--- src/rtl/delta_out_if.sv ---
// Handshake and data bus between the backprop controller and the
// output-layer delta stage. Activations, targets and derivatives are packed
// Q6.10 words, element k at bits [16k+15:16k].
interface delta_out_if #(
  parameter int N_OUT = 2
);

  logic                  start;
  logic [16*N_OUT-1:0]   a_bus;
  logic [16*N_OUT-1:0]   t_bus;
  logic [16*N_OUT-1:0]   dadz_bus;
  logic [16*N_OUT-1:0]   delta_bus;
  logic                  busy;
  logic                  done;

  modport master (
    output start,
    output a_bus,
    output t_bus,
    output dadz_bus,
    input  delta_bus,
    input  busy,
    input  done
  );

  modport slave (
    input  start,
    input  a_bus,
    input  t_bus,
    input  dadz_bus,
    output delta_bus,
    output busy,
    output done
  );

endinterface

--- src/rtl/delta_out.sv ---
// Output-layer error stage: delta_j = (a_j - t_j) * dadz_j in Q6.10, one
// shared multiplier walked across the N_OUT neurons after each start.
//
// state | meaning
// ------+---------------------------------------------------------------
// IDLE  | waiting for start; operands latched on the accepting edge
// SUB   | err = a[k] - t[k] (17-bit, exact), dz = dadz[k]
// MUL   | delta[k] = sat(err * dz); advance k or finish
// DONE  | one-cycle completion pulse, start ignored here
module delta_out #(
  parameter int N_OUT = 2
) (
  input  logic        clk,
  input  logic        res,
  delta_out_if.slave  bus
);

  localparam int KW = (N_OUT > 1) ? $clog2(N_OUT) : 1;
  localparam logic [KW-1:0] K_LAST = KW'(N_OUT - 1);

  typedef enum logic [1:0] {
    IDLE = 2'd0,
    SUB  = 2'd1,
    MUL  = 2'd2,
    DONE = 2'd3
  } state_t;

  state_t                    state_q, state_d;
  logic [KW-1:0]             k_q, k_d;
  logic [N_OUT-1:0][15:0]    a_q, a_d;
  logic [N_OUT-1:0][15:0]    t_q, t_d;
  logic [N_OUT-1:0][15:0]    dadz_q, dadz_d;
  logic signed [16:0]        err_q, err_d;
  logic signed [15:0]        dz_q, dz_d;
  logic [N_OUT-1:0][15:0]    delta_q, delta_d;

  logic signed [32:0]        prod;
  logic signed [32:0]        prod_sh;
  logic [15:0]               prod_sat;

  // Saturating Q12.20 -> Q6.10 conversion of the shared multiplier output.
  // After the arithmetic shift, the value fits in 16 bits exactly when the
  // upper 18 bits are pure sign extension (equivalent to prod[32:25] equal).
  always_comb begin
    prod     = err_q * dz_q;
    prod_sh  = prod >>> 10;
    prod_sat = prod_sh[15:0];
    if (!((&prod_sh[32:15]) || (~|prod_sh[32:15]))) begin
      prod_sat = prod[32] ? 16'h8000 : 16'h7FFF;
    end
  end

  // Next-state and datapath updates; outputs are decoded from state_q.
  always_comb begin
    state_d = state_q;
    k_d     = k_q;
    a_d     = a_q;
    t_d     = t_q;
    dadz_d  = dadz_q;
    err_d   = err_q;
    dz_d    = dz_q;
    delta_d = delta_q;

    case (state_q)
      IDLE: begin
        if (bus.start) begin
          a_d     = bus.a_bus;
          t_d     = bus.t_bus;
          dadz_d  = bus.dadz_bus;
          k_d     = '0;
          state_d = SUB;
        end
      end
      SUB: begin
        // Sign-extend to 17 bits so the difference can never overflow.
        err_d   = {a_q[k_q][15], a_q[k_q]} - {t_q[k_q][15], t_q[k_q]};
        dz_d    = dadz_q[k_q];
        state_d = MUL;
      end
      MUL: begin
        delta_d[k_q] = prod_sat;
        if (k_q == K_LAST) begin
          state_d = DONE;
        end else begin
          k_d     = k_q + KW'(1);
          state_d = SUB;
        end
      end
      DONE: begin
        state_d = IDLE;
      end
      default: begin
        state_d = IDLE;
      end
    endcase
  end

  // State and datapath registers with synchronous reset.
  always_ff @(posedge clk) begin
    if (res) begin
      state_q <= IDLE;
      k_q     <= '0;
      a_q     <= '0;
      t_q     <= '0;
      dadz_q  <= '0;
      err_q   <= '0;
      dz_q    <= '0;
      delta_q <= '0;
    end else begin
      state_q <= state_d;
      k_q     <= k_d;
      a_q     <= a_d;
      t_q     <= t_d;
      dadz_q  <= dadz_d;
      err_q   <= err_d;
      dz_q    <= dz_d;
      delta_q <= delta_d;
    end
  end

  assign bus.delta_bus = delta_q;
  assign bus.busy      = (state_q != IDLE);
  assign bus.done      = (state_q == DONE);

endmodule

--- src/flat_wrapper.sv ---
// flat-port wrapper written by rule: the top's interface ports become plain ports
module delta_out_flat 
#(
  parameter int N_OUT = 2
)
  (clk, res, bus_start, bus_a_bus, bus_t_bus, bus_dadz_bus, bus_delta_bus, bus_busy, bus_done);
  delta_out_if #(.N_OUT(N_OUT)) bus_i ();
  input  logic clk;
  input  logic res;
  input wire logic [$bits(bus_i.start)-1:0] bus_start;
  input wire logic [$bits(bus_i.a_bus)-1:0] bus_a_bus;
  input wire logic [$bits(bus_i.t_bus)-1:0] bus_t_bus;
  input wire logic [$bits(bus_i.dadz_bus)-1:0] bus_dadz_bus;
  output wire logic [$bits(bus_i.delta_bus)-1:0] bus_delta_bus;
  output wire logic [$bits(bus_i.busy)-1:0] bus_busy;
  output wire logic [$bits(bus_i.done)-1:0] bus_done;
  assign bus_i.start = bus_start;
  assign bus_i.a_bus = bus_a_bus;
  assign bus_i.t_bus = bus_t_bus;
  assign bus_i.dadz_bus = bus_dadz_bus;
  assign bus_delta_bus = bus_i.delta_bus;
  assign bus_busy = bus_i.busy;
  assign bus_done = bus_i.done;
  delta_out #(.N_OUT(N_OUT)) u_core (.clk(clk), .res(res), .bus(bus_i));
endmodule
--- config.mk ---
export PLATFORM = ihp-sg13g2
export DESIGN_NAME = delta_out_flat
export DESIGN_NICKNAME = d
export VERILOG_FILES = /design/src/rtl/delta_out_if.sv /design/src/rtl/delta_out.sv /design/src/flat_wrapper.sv
export SDC_FILE = /design/constraint.sdc
export NUM_CORES = 1
export LEC_CHECK = 0
export ABC_AREA = 1
export BUFFER_PORTS_ARGS = -buffer_cell sg13g2_buf_2
export CORE_MARGIN = 22
export CORE_UTILIZATION = 55
export DETAILED_ROUTE_END_ITERATION = 16
export PLACE_DENSITY = 0.73
export SETUP_SLACK_MARGIN = 0.5
export SLEW_MARGIN = 20
export SYNTH_ARGS = -nofsm -noshare
export SYNTH_HDL_FRONTEND = slang
export SYNTH_SLANG_ARGS = --single-unit
--- constraint.sdc ---
create_clock -name clk -period 4.4 [get_ports clk]
set_input_delay 0.66 -clock clk [delete_from_list [all_inputs] [get_ports clk]]
set_output_delay 0.66 -clock clk [all_outputs]
set_load 0.005 [all_outputs]
Yosys cells after proc, flatten, opt, wreduce, memory -nomap -nowiden
Index checks and enable logic that the tools add are counted.
{"block": "totals", "romBits": 0, "input_bits": 99, "word_cells": 48, "regBits": 164, "ram_bits": 0, "latch_bits": 0, "mem_count": 0}
{"block": "op_classes", "mux": 17, "n_eq_ne": 4, "div": 0, "magnitude_cmp": 2, "add_sub_neg": 2, "mul": 1, "reduce_logical": 10, "n_bitwise": 0, "n_shift": 0}
{"op": "16-bit two-way mux", "n": 9}
{"op": "17-bit by 16-bit multiplier with 33-bit output", "n": 1}
{"op": "32-bit bitwise mux", "n": 1}
{"op": "16-bit by 16-bit subtractor with 17-bit output", "n": 1}
{"op": "16-bit demux with 1-bit select", "n": 1}
{"op": "2-bit case mux with 4 select lines", "n": 1}
{"op": "8-bit AND reduction", "n": 1}
{"op": "8-bit OR reduction", "n": 1}
{"op": "2-bit equality test (second input constant)", "n": 2}
{"op": "2-bit two-way mux", "n": 2}
{"op": "2-bit AND reduction", "n": 2}
{"op": "2-bit nonzero test", "n": 2}
{"op": "2-bit by 1-bit equality test with 1-bit output (second input constant)", "n": 1}
{"op": "2-bit logical NOT", "n": 1}
{"op": "1-bit by 2-bit less-than comparator with 1-bit output (second input constant)", "n": 1}
{"op": "1-bit two-way mux", "n": 2}
{"op": "2-bit inequality test (second input constant)", "n": 1}
{"op": "1-bit case mux with 2 select lines", "n": 1}
{"op": "1-bit adder (second input constant)", "n": 1}
{"op": "1-bit greater-or-equal comparator (second input constant)", "n": 1}
{"op": "1-bit logical AND", "n": 1}
{"op": "1-bit logical NOT", "n": 1}
{"op": "1-bit logical OR", "n": 1}

Depth between registers and ports, before layout
Gate-level depths: netlist of run 1.
{"block": "depth", "ltp_word": 6, "ltp_mapped": 58}

Least setup slack after synthesis of run 1
OpenSTA, ideal clock, no wires.
{"block": "synth_path", "kind": "register to register", "start": "register u_core.dz_q[14]", "end": "register u_core.delta_q, in the netlist u_core.bus.delta_bus[10]", "path_stages_with_launch": 39, "setup_ns": 0.118, "synth_period_minus_slack_ns": 3.624, "t_arrival_ns": 3.506, "setup_slack_ns": 0.776, "cell_sequence": "dfrbpq_1 -> buf_8 -> buf_4 -> nand2_1 -> xnor2_1 -> xnor2_1 -> xnor2_1 -> xor2_1 -> xor2_1 -> xor2_1 -> xor2_1 -> xor2_1 -> xor2_1 -> xor2_1 -> xor2_1 -> xor2_1 -> or2_1 -> nand2_1 -> [... 3 more ...] -> nand2_2 -> nand2_2 -> nand2_2 -> nand2_2 -> nand3_1 -> nand2_2 -> nand3_1 -> nor2_2 -> nand2_2 -> nor2_2 -> nand2_2 -> nand2_2 -> buf_8 -> buf_16 -> nand2_2 -> nand2_2 -> nor2b_2 -> nor2b_2"}
{"block": "synth_between", "elab_chain_len": 6}
{"element": "from (decl)", "line_no": "delta_out.sv:34", "text": "logic signed [15:0] dz_q, dz_d;"}
{"element": "from (signal assigned)", "line_no": "delta_out.sv:116", "text": "dz_q <= dz_d;"}
{"element": "17-bit by 16-bit multiplier with 33-bit output (*)", "line_no": "delta_out.sv:45", "text": "prod = err_q * dz_q;"}
{"element": "8-bit OR reduction", "line_no": "delta_out.sv:48", "text": "if (!((&prod_sh[32:15]) || (~|prod_sh[32:15]))) begin"}
{"element": "1-bit logical NOT", "line_no": "delta_out.sv:48"}
{"element": "1-bit logical OR", "line_no": "delta_out.sv:48"}
{"element": "16-bit two-way mux (*)", "line_no": "delta_out.sv:48"}
{"element": "32-bit bitwise mux (*)", "line_no": "delta_out.sv:81", "text": "delta_d[k_q] = prod_sat;"}
{"element": "to (signal assigned)", "line_no": "delta_out.sv:117", "text": "delta_q <= delta_d;"}
{"element": "to (decl)", "line_no": "delta_out.sv:35", "text": "logic [N_OUT-1:0][15:0] delta_q, delta_d;"}
Every way passes the cells marked *; elsewhere a longest branch is shown, timed or not.
A chain may end at the register's enable or synchronous reset.

Final worst setup path of run 1
{"block": "layout_path", "start": "register u_core.err_q[4]", "end": "register u_core.delta_q, in the netlist u_core.bus.delta_bus[11]"}
{"block": "layout_between", "elab_chain_len": 6}
{"element": "from (decl)", "line_no": "delta_out.sv:33", "text": "logic signed [16:0] err_q, err_d;"}
{"element": "from (signal assigned)", "line_no": "delta_out.sv:115", "text": "err_q <= err_d;"}
{"element": "17-bit by 16-bit multiplier with 33-bit output (*)", "line_no": "delta_out.sv:45"}
{"element": "8-bit OR reduction", "line_no": "delta_out.sv:48"}
{"element": "1-bit logical NOT", "line_no": "delta_out.sv:48"}
{"element": "1-bit logical OR", "line_no": "delta_out.sv:48"}
{"element": "16-bit two-way mux (*)", "line_no": "delta_out.sv:48"}
{"element": "32-bit bitwise mux (*)", "line_no": "delta_out.sv:81"}
Marked as above.

==> results of run 1 <==
logic make-up after synthesis:
kind of cell           Yosys count
XOR/XNOR                       531
other                            1
AO/OA/AOI/OAI                  618
flip-flops                     164
buffers and inverters          541
AND/OR/NAND/NOR               1280
synth_stat cells (all sizes together):
cell type	number
a22oi	13
o21ai	214
nor3	14
dfrbpq	164
and2	71
xnor2	305
nor2b	113
inv	383
or2	8
a21o	59
nor2	203
dlygate4sd2	1
a21oi	316
buf	157
nand3b	5
nand2b	84
xor2	226
tiehi	1
a221oi	16
nand3	113
nand2	669
how the worst max path moves through the flow:
| stage | start | to | slack (ns) | cells past startpoint |
|---|---|---|---|---|
| after floorplan | u_core.dz_q[14] | u_core.bus.delta_bus[10] | 0.78 | 38 |
| after global placement | u_core.dz_q[2] | u_core.bus.delta_bus[0] | 0.08 | 25 |
| after detailed placement | u_core.dz_q[4] | u_core.bus.delta_bus[0] | -0.13 | 49 |
| after CTS | u_core.dz_q[15] | u_core.bus.delta_bus[24] | 0.35 | 46 |
| after global routing | u_core.err_q[4] | u_core.bus.delta_bus[19] | -0.18 | 46 |
| final | u_core.err_q[4] | u_core.bus.delta_bus[11] | 0.23 | 46 |
sequential cells by signal (all words and copies together) (netlist names):
name                  flops
u_core.a_q               32
u_core.bus.delta_bus     32
u_core.dadz_q            32
u_core.dz_q              16
u_core.err_q             17
u_core.k_q                1
u_core.state_q            2
u_core.t_q               32
worst max-delay path: cells and delay by family (launching register included):
kind                   cells  cell delay (ns)
AND/OR/NAND/NOR           29             1.78
flip-flops                 1             0.20
AO/OA/AOI/OAI              1             0.13
buffers and inverters      7             0.64
XOR/XNOR                   9             1.32
layout by cell type, fill, tap and decap left out, types with 16 or more instances in the layout:
cell type  count
nor2_1       179
buf_16        16
nor2_2        24
buf_1        288
xnor2_1      305
dfrbpq_1     140
dfrbpq_2      24
a21o_1        59
inv_1        373
buf_2        167
nand2_2      161
nand2_1      508
nand2b_1      74
and2_1        70
nand3_1      113
buf_8         51
nor2b_1       57
o21ai_1      214
tiehi        164
a21oi_1      299
xor2_1       226
a21oi_2       17
a221oi_1      16
nor2b_2       56
cell type report:
type	instances	area [um2]	share of cell area, %
clock buffers	49	1504	3.595
clock inverters	4	21.77	0.05204
inverters	383	2152	5.144
multi-input cells	2429	24720	59.08
repair buffers	483	4175	9.979
tie cells	164	1190	2.845
flip-flops and latches	164	8078	19.31
power by group:
group          switching, mW  internal (mW)
logic                   1.13          0.832
registers             0.0641           2.16
clock network          0.526           1.08
repair_timing:
item                                   in CTS  in global routing
endpoints found under the hold margin       0                  0
pin swaps                                  90                 32
setup endpoints to repair                  32                 32
hold buffers                                0                  0
resized for setup                          96                  9
setup buffers                             141                 24
metal layers:
| layer | track usage, % | share of wire (%) | up-vias |
|---|---|---|---|
| Metal1 | - | - | 10820 |
| Metal2 | 24.90 | 51 | 8749 |
| Metal3 | 16.94 | 44 | 580 |
| Metal4 | 0.5149 | 5.1 | 12 |
| Metal5 | 0 | 0.083 | - |
stage by stage:
step	cell area, um2	hold slack [ns]	instances
2_1_floorplan	38670	0.2659	3298
6_report	41840	0.2879	3676
4_1_cts	41590	0.2874	3652
3_3_place_gp	38610	0.2755	3457
5_1_grt	41840	0.2971	3676
3_5_place_dp	38620	0.2795	3458
==> impl_metrics.tcl, run 1 <==
set metrics [dict create \
    globalRouteTotalUtil_pct 10.38 \
    die_w_um 305.1 \
    clkTransAtPathRegs_ns 0.03 \
    violations "max-fanout violations" \
    synth_cells 3135 \
    holdPathEnd "u_core.t_q[0]" \
    fin_tns_setup_ns 0 \
    cts_buffers 49 \
    syn_to_final_growth_pct 11.61 \
    yosysUniqueCellTypes 35 \
    metal2_length_um 37970 \
    yosys.area_share.simple_pct 29.15 \
    dp_hpwl_um 60580 \
    synth-xor-area-share_pct 20.56 \
    core_um2 66990 \
    yosys.area.top_type "dfrbpq_1" \
    fin_crit_ns 4.174 \
    p_leak_nw 1781 \
    cp-start-kind "register" \
    cp_data_required_time_ns 4.67 \
    grt_max_degree 17 \
    critPathKind "register to register" \
    drv_cap 0 \
    ys_ff_latch 164 \
    dieArea_um2 93060 \
    finalCritPeriodShare_pct 94.87 \
    taps 0 \
    cp.arrival_ns 4.44 \
    synth.area.top_cells "dfrbpq_1, xnor2_1, nand2_1" \
    rows 68 \
    grt_pass1_wl_um 119100 \
    ir_drop_mv 2.963 \
    n_antenna_cell 0 \
    fin_util_pct 62.45 \
    crit_path_end_kind "register" \
    cts_root_buffer "buf_8" \
    clock_sink_count 164 \
    vias 20170 \
    firstDrtPassIters 5 \
    fillerInstances 3745 \
    min_path_type "register to register" \
    r2r_setup_slack_ns 0.23 \
    yosysSeqAreaShare_pct 21.43 \
    drv_slew 0 \
    rsz0062_at_grt "yes" \
    place_congestion 0.5494 \
    synth.avg_cell_area_um2 11.96 \
    finalClockSkew_ns 0.01919 \
    hold_path_depth 2 \
    synth_top_area_share_pct 21.43 \
    p_total_mw 5.797 \
    dr.first_iter.drc_count 980 \
    hold_viol 0 \
    worst_slack_ns 0.2258 \
    clock_path_buffers 3 \
    clk_latency_ns 0.39 \
    rr_startpoint "u_core.err_q[4]" \
    drtAntennaViolNets 0 \
    drt-vias-per-instance 5.486 \
    rr_endpoint "u_core.bus.delta_bus[11]" \
    antenna_found_initial 0 \
    synth_compound_area_share_pct 15.92 \
    cts_tree "built" \
    crit_fanout 5 \
    h-tree-depth 5 \
    worst_pin_slew_ns 0.4807 \
    fmax_mhz 239.6 \
    route.detailed.drc 0 \
    outcome "finished, violations left" \
    avgRoutedWirePerCell_um 20.41 \
    min_from "u_core.t_q[0]" \
    final_net_count 3773 \
    wl_metal3_um 33120 \
    drive_above_1_share_pct 15.07 \
    wl_metal4_um 3859 \
    die_y_um 305.1 \
    port_buffers 132 \
    slowest_delay_ns 0.20 \
    io_pins 133 \
    powerDensity_nw_per_um2 138.6 \
    initial_core_util_pct 55.95 \
    drv_fanout 1 \
    crit_top_cell "nand2_2" \
    muxShareOfSynthArea_pct 0 \
    crit_slowest_cell "dfrbpq_2" \
    rr_worst_depth 46 \
    yosysWarnings 1 \
    wirelength_um 75010 \
    slew_headroom_pct 80.83 \
    finalSetupViolations 0 \
    grt_pass1_vias 20010 \
    grt_overflow_total 0 \
    synth_area_um2 37480 \
    post-place-ws_ns -0.1325 \
    synth_comb_area_leader "simple AND/OR/NAND/NOR gates" \
]
Note: power is estimated with default switching activity, not from simulation.
==> run 2, diff against run 1 <==
--- a/config.mk
+++ b/config.mk
@@ -10,7 +10,7 @@
 export CORE_MARGIN = 22
 export CORE_UTILIZATION = 55
 export DETAILED_ROUTE_END_ITERATION = 16
-export PLACE_DENSITY = 0.73
+export PLACE_DENSITY = 0.81
 export SETUP_SLACK_MARGIN = 0.5
 export SLEW_MARGIN = 20
 export SYNTH_ARGS = -nofsm -noshare
==> impl_metrics.tcl, run 2 (synthesis results as in run 1) <==
set metrics [dict create \
    vias 20650 \
    min_path_type "register to register" \
    cp_data_required_time_ns 4.66 \
    drtAntennaViolNets 0 \
    crit_path_end_kind "register" \
    outcome "finished, violations left" \
    dieArea_um2 93060 \
    slowest_delay_ns 0.26 \
    avgRoutedWirePerCell_um 19.86 \
    wl_metal4_um 4242 \
    drv_cap 0 \
    slew_headroom_pct 77.06 \
    worst_pin_slew_ns 0.5753 \
    cp.arrival_ns 4.73 \
    wirelength_um 74650 \
    die_y_um 305.1 \
    dp_hpwl_um 56490 \
    violations "max-fanout violations, negative setup slack" \
    antenna_found_initial 0 \
    route.detailed.drc 0 \
    initial_core_util_pct 55.95 \
    cts_buffers 49 \
    wl_metal3_um 33210 \
    final_common_cell "nand2_1" \
    crit_slowest_cell "dfrbpq_2" \
    drive_above_1_share_pct 15.91 \
    critPathKind "register to register" \
    drv_slew 0 \
    metal2_length_um 37120 \
    core_um2 66990 \
    clkTransAtPathRegs_ns 0.03 \
    cts_tree "built" \
    fillerInstances 3613 \
    worst_slack_ns -0.07055 \
    clk_latency_ns 0.39 \
    mostFrequentLayoutCells "nand2_1, inv_1, buf_1" \
    globalRouteTotalUtil_pct 10.05 \
    post-place-ws_ns -0.003711 \
    clock_path_buffers 3 \
    cts_root_buffer "buf_8" \
    io_pins 133 \
    rsz0062_at_grt "yes" \
    syn_to_final_growth_pct 13.84 \
    fin_crit_ns 4.471 \
    powerDensity_nw_per_um2 140.0 \
    finalSetupViolations 6 \
    drv_fanout 1 \
    die_w_um 305.1 \
    final_net_count 3856 \
    hold_viol 0 \
    finalCritPeriodShare_pct 101.6 \
    clock_sink_count 164 \
    crit_fanout 3 \
    taps 0 \
    ir_drop_mv 5.276 \
    dr.first_iter.drc_count 1020 \
    top_layer_used "Metal5" \
    h-tree-depth 5 \
    cp-start-kind "register" \
    drt-vias-per-instance 5.493 \
    port_buffers 132 \
    finalClockSkew_ns 0.02582 \
    fmax_mhz 223.7 \
    grt_max_degree 17 \
    grt_pass1_vias 19730 \
    grt_overflow_total 0 \
    grt_pass1_wl_um 115500 \
    fin_tns_setup_ns -0.2829 \
    firstDrtPassIters 5 \
    n_antenna_cell 0 \
    rows 68 \
    crit_top_cell "buf_2" \
    p_leak_nw 1753 \
    place_congestion 0.5436 \
]
-- run 2: worst max-delay path, delay by kind of cell (launching register included) --
family | cells | cell delay [ns]
compound gates | 3 | 0.37
flops | 1 | 0.26
simple gates | 12 | 0.83
buf+inv | 19 | 1.43
xor+xnor | 9 | 1.47
-- run 2: repair_timing --
item / 4_1_cts / 5_1_grt
endpoints found under the hold margin: 0 / 0
hold buffers: 0 / 0
pin swaps: 65 / 94
endpoints found under the setup margin: 32 / 32
setup buffers: 166 / 84
resized for setup: 71 / 91
-- run 2: final timing paths --
path	start	slack, ns	cells past startpoint	to
min	u_core.a_q[11]	0.29	2	u_core.a_q[11]
max	u_core.dz_q[15]	-0.07	43	u_core.bus.delta_bus[28]
min reg2reg	u_core.a_q[11]	0.29	2	u_core.a_q[11]
max reg2reg	u_core.dz_q[15]	-0.07	43	u_core.bus.delta_bus[28]
-- run 2: power by group --
| part | switching, mW | internal (mW) |
|---|---|---|
| clock | 0.534 | 1.08 |
| combinational | 1.19 | 0.936 |
| sequential | 0.0635 | 2.16 |
| total | 1.79 | 4.18 |
-- run 2: area by class of cell --
class / instances / area (um2) / area share [%]
flip-flops and latches: 164 / 8080 / 18.93
tie cells: 164 / 1190 / 2.789
multi-input cells: 2429 / 24800 / 58.12
clock inverters: 4 / 21.77 / 0.05102
clock buffers: 49 / 1504 / 3.525
repair buffers: 566 / 4919 / 11.53
inverters: 383 / 2157 / 5.056
-- run 2: routing by layer --
metal | vias to the layer above | track usage, %
Metal5 | - | 0
Metal4 | 9 | 0.3862
Metal3 | 618 | 16.70
Metal2 | 9045 | 23.88
Metal1 | 10980 | -
-- run 2: metrics by stage --
stage	util (%)	hold slack, ns	total power [mW]	instances	area [um2]
floorplan	-	0.2659	3.779	3298	38670
global placement	57.66	0.2773	3.920	3456	38630
detailed placement	57.66	0.2787	3.955	3456	38630
CTS	62.20	0.2862	5.790	3675	41670
global route	63.69	0.2998	6.256	3759	42670
finish	63.69	0.2859	5.976	3759	42670
==> run 3, diff against run 2 <==
==> constraint.sdc (replaced) <==
create_clock -name clk -period 5.55 [get_ports clk]
set_input_delay 0.8325 -clock clk [delete_from_list [all_inputs] [get_ports clk]]
set_output_delay 0.8325 -clock clk [all_outputs]
set_load 0.005 [all_outputs]
==> impl_metrics.tcl, run 3 (synthesis results as in run 1) <==
set metrics [dict create \
    firstDrtPassIters 5 \
    powerDensity_nw_per_um2 110.0 \
    critPathLaunch "u_core.dz_q[15]" \
    wirelength_um 67540 \
    hold_buffers 0 \
    power_switching_mw 1.288 \
    swShare_pct 29.32 \
    pwr-share-comb_pct 31.0 \
    die_y_um 305.1 \
    crit_path_end_kind "register" \
    rr_endpoint "u_core.bus.delta_bus[7]" \
    globalRouteTotalUtil_pct 9.442 \
    finalSetupViolations 0 \
    crit_slowest_cell "dfrbpq_1" \
    ir_drop_mv 10.91 \
    p_leak_nw 1858 \
    drtAntennaViolNets 0 \
    r2r_setup_slack_ns 0.97 \
    syn_to_final_growth_pct 6.496 \
    fin_tns_setup_ns 0 \
    drv_cap 0 \
    grt_pass1_wl_um 109100 \
    core_um2 66990 \
    taps 0 \
    p_int_mw 3.102 \
    fmax_mhz 218.5 \
    slew_headroom_pct 78.94 \
    violations "max-fanout violations" \
    p_total_mw 4.392 \
    worst_pin_slew_ns 0.5281 \
    crit_fanout 8 \
    rr_startpoint "u_core.dz_q[15]" \
    cts_root_buffer "buf_8" \
    route.detailed.drc 0 \
    dp_hpwl_um 56120 \
    critPathKind "register to register" \
    io_pins 133 \
    avgRoutedWirePerCell_um 19.35 \
    rr_worst_depth 40 \
    initial_core_util_pct 55.95 \
    hold_viol 0 \
    crit_top_cell "nand2_2" \
    grt_overflow_total 0 \
    clock_sink_count 164 \
    die_w_um 305.1 \
    rsz0062_at_grt "no" \
    cp_data_required_time_ns 5.79 \
    port_buffers 132 \
    place_congestion 0.5378 \
    drive_above_1_share_pct 12.84 \
    dieArea_um2 93060 \
    min_path_type "register to register" \
    finalCritPeriodShare_pct 82.46 \
    fillerInstances 3866 \
    vias 18910 \
    outcome "finished, violations left" \
    cts_tree "built" \
    cp.arrival_ns 4.82 \
    layout.cells.non_filler 3490 \
    finalClockSkew_ns 0.02213 \
    dp.cells 3432 \
    final_common_cell "nand2_1" \
    slowest_delay_ns 0.36 \
    dr.first_iter.drc_count 832 \
    grt_pass1_vias 19020 \
    mostFrequentLayoutCells "nand2_1, inv_1, a21oi_1" \
    cp-start-kind "register" \
    clkTransAtPathRegs_ns 0.03 \
    rows 68 \
    clk_latency_ns 0.38 \
    worstSetupEndpoint "u_core.bus.delta_bus[7]" \
    clockPowerShare_pct 29.0 \
    final_net_count 3587 \
    h-tree-depth 5 \
    antenna_found_initial 0 \
    clock_path_buffers 3 \
    drv_slew 0 \
    holdWs_ns 0.2884 \
    drv_fanout 1 \
    fin_crit_ns 4.577 \
    n_antenna_cell 0 \
    cts_buffers 49 \
    drt-vias-per-instance 5.418 \
    power_frac_seq_pct 40.0 \
    grt_max_degree 17 \
]
-- run 3: cell types whose count changed in the layout (fill, tap and decap cells not counted), sizes merged --
| cell | before | now |
|---|---|---|
| buf | 615 | 346 |
-- run 3: final cells by class --
type	instances	area (um2)	share of cell area, %
clock buffer	49	1504	3.768
clock inverter	4	21.77	0.05454
tie	164	1190	2.982
inverter	383	2150	5.386
sequential	164	8034	20.13
timing repair buffer	297	2415	6.050
multi-input combinational	2429	24600	61.63
-- run 3: worst max-delay path, delay by kind of cell, from the launching register on --
family                 cells  cell delay (ns)
XOR/XNOR                  12             1.84
buffers and inverters      4             0.56
flip-flops                 1             0.36
AND/OR/NAND/NOR           24             1.67
-- run 3: worst min path at each step --
stage / endpoint / from / cells past startpoint
2_1_floorplan: u_core.dadz_q[16] / u_core.dadz_q[16] / 2
3_3_place_gp: u_core.t_q[18] / u_core.t_q[18] / 2
3_5_place_dp: u_core.a_q[11] / u_core.a_q[11] / 2
4_1_cts: u_core.dadz_q[16] / u_core.dadz_q[16] / 2
5_1_grt: u_core.dz_q[1] / u_core.dadz_q[17] / 2
6_report: u_core.t_q[24] / u_core.t_q[24] / 2
-- run 3: power by group through the flow --
stage                     registers, mW  logic, mW  clock network (mW)
after floorplan                    1.75       1.25                   0
final                              1.76       1.36                1.27
after global placement             1.77       1.32                   0
after CTS                          1.76       1.35                1.29
after detailed placement           1.77       1.35                   0
after global routing               1.76       1.51                1.35
-- run 3: metal layers --
layer	wire [um]	global-route usage, %
Metal3	32000	16.39
Metal2	32760	21.54
Metal4	2775	0.3402
Metal5	9	0
-- run 3: what timing repair did --
item | in CTS | in global routing
gates resized for setup | 0 | 6
setup buffers | 0 | 5
setup endpoints to repair | 0 | 16
-- run 3: through the flow --
step / util [%] / instance area [um2] / setup slack (ns)
after detailed placement: 57.23 / 38340 / 0.8940
after global routing: 59.58 / 39920 / 0.5008
after CTS: 59.50 / 39860 / 0.8528
after global placement: 57.23 / 38340 / 1.031
final: 59.58 / 39920 / 0.9732
after floorplan: - / 38670 / 1.926
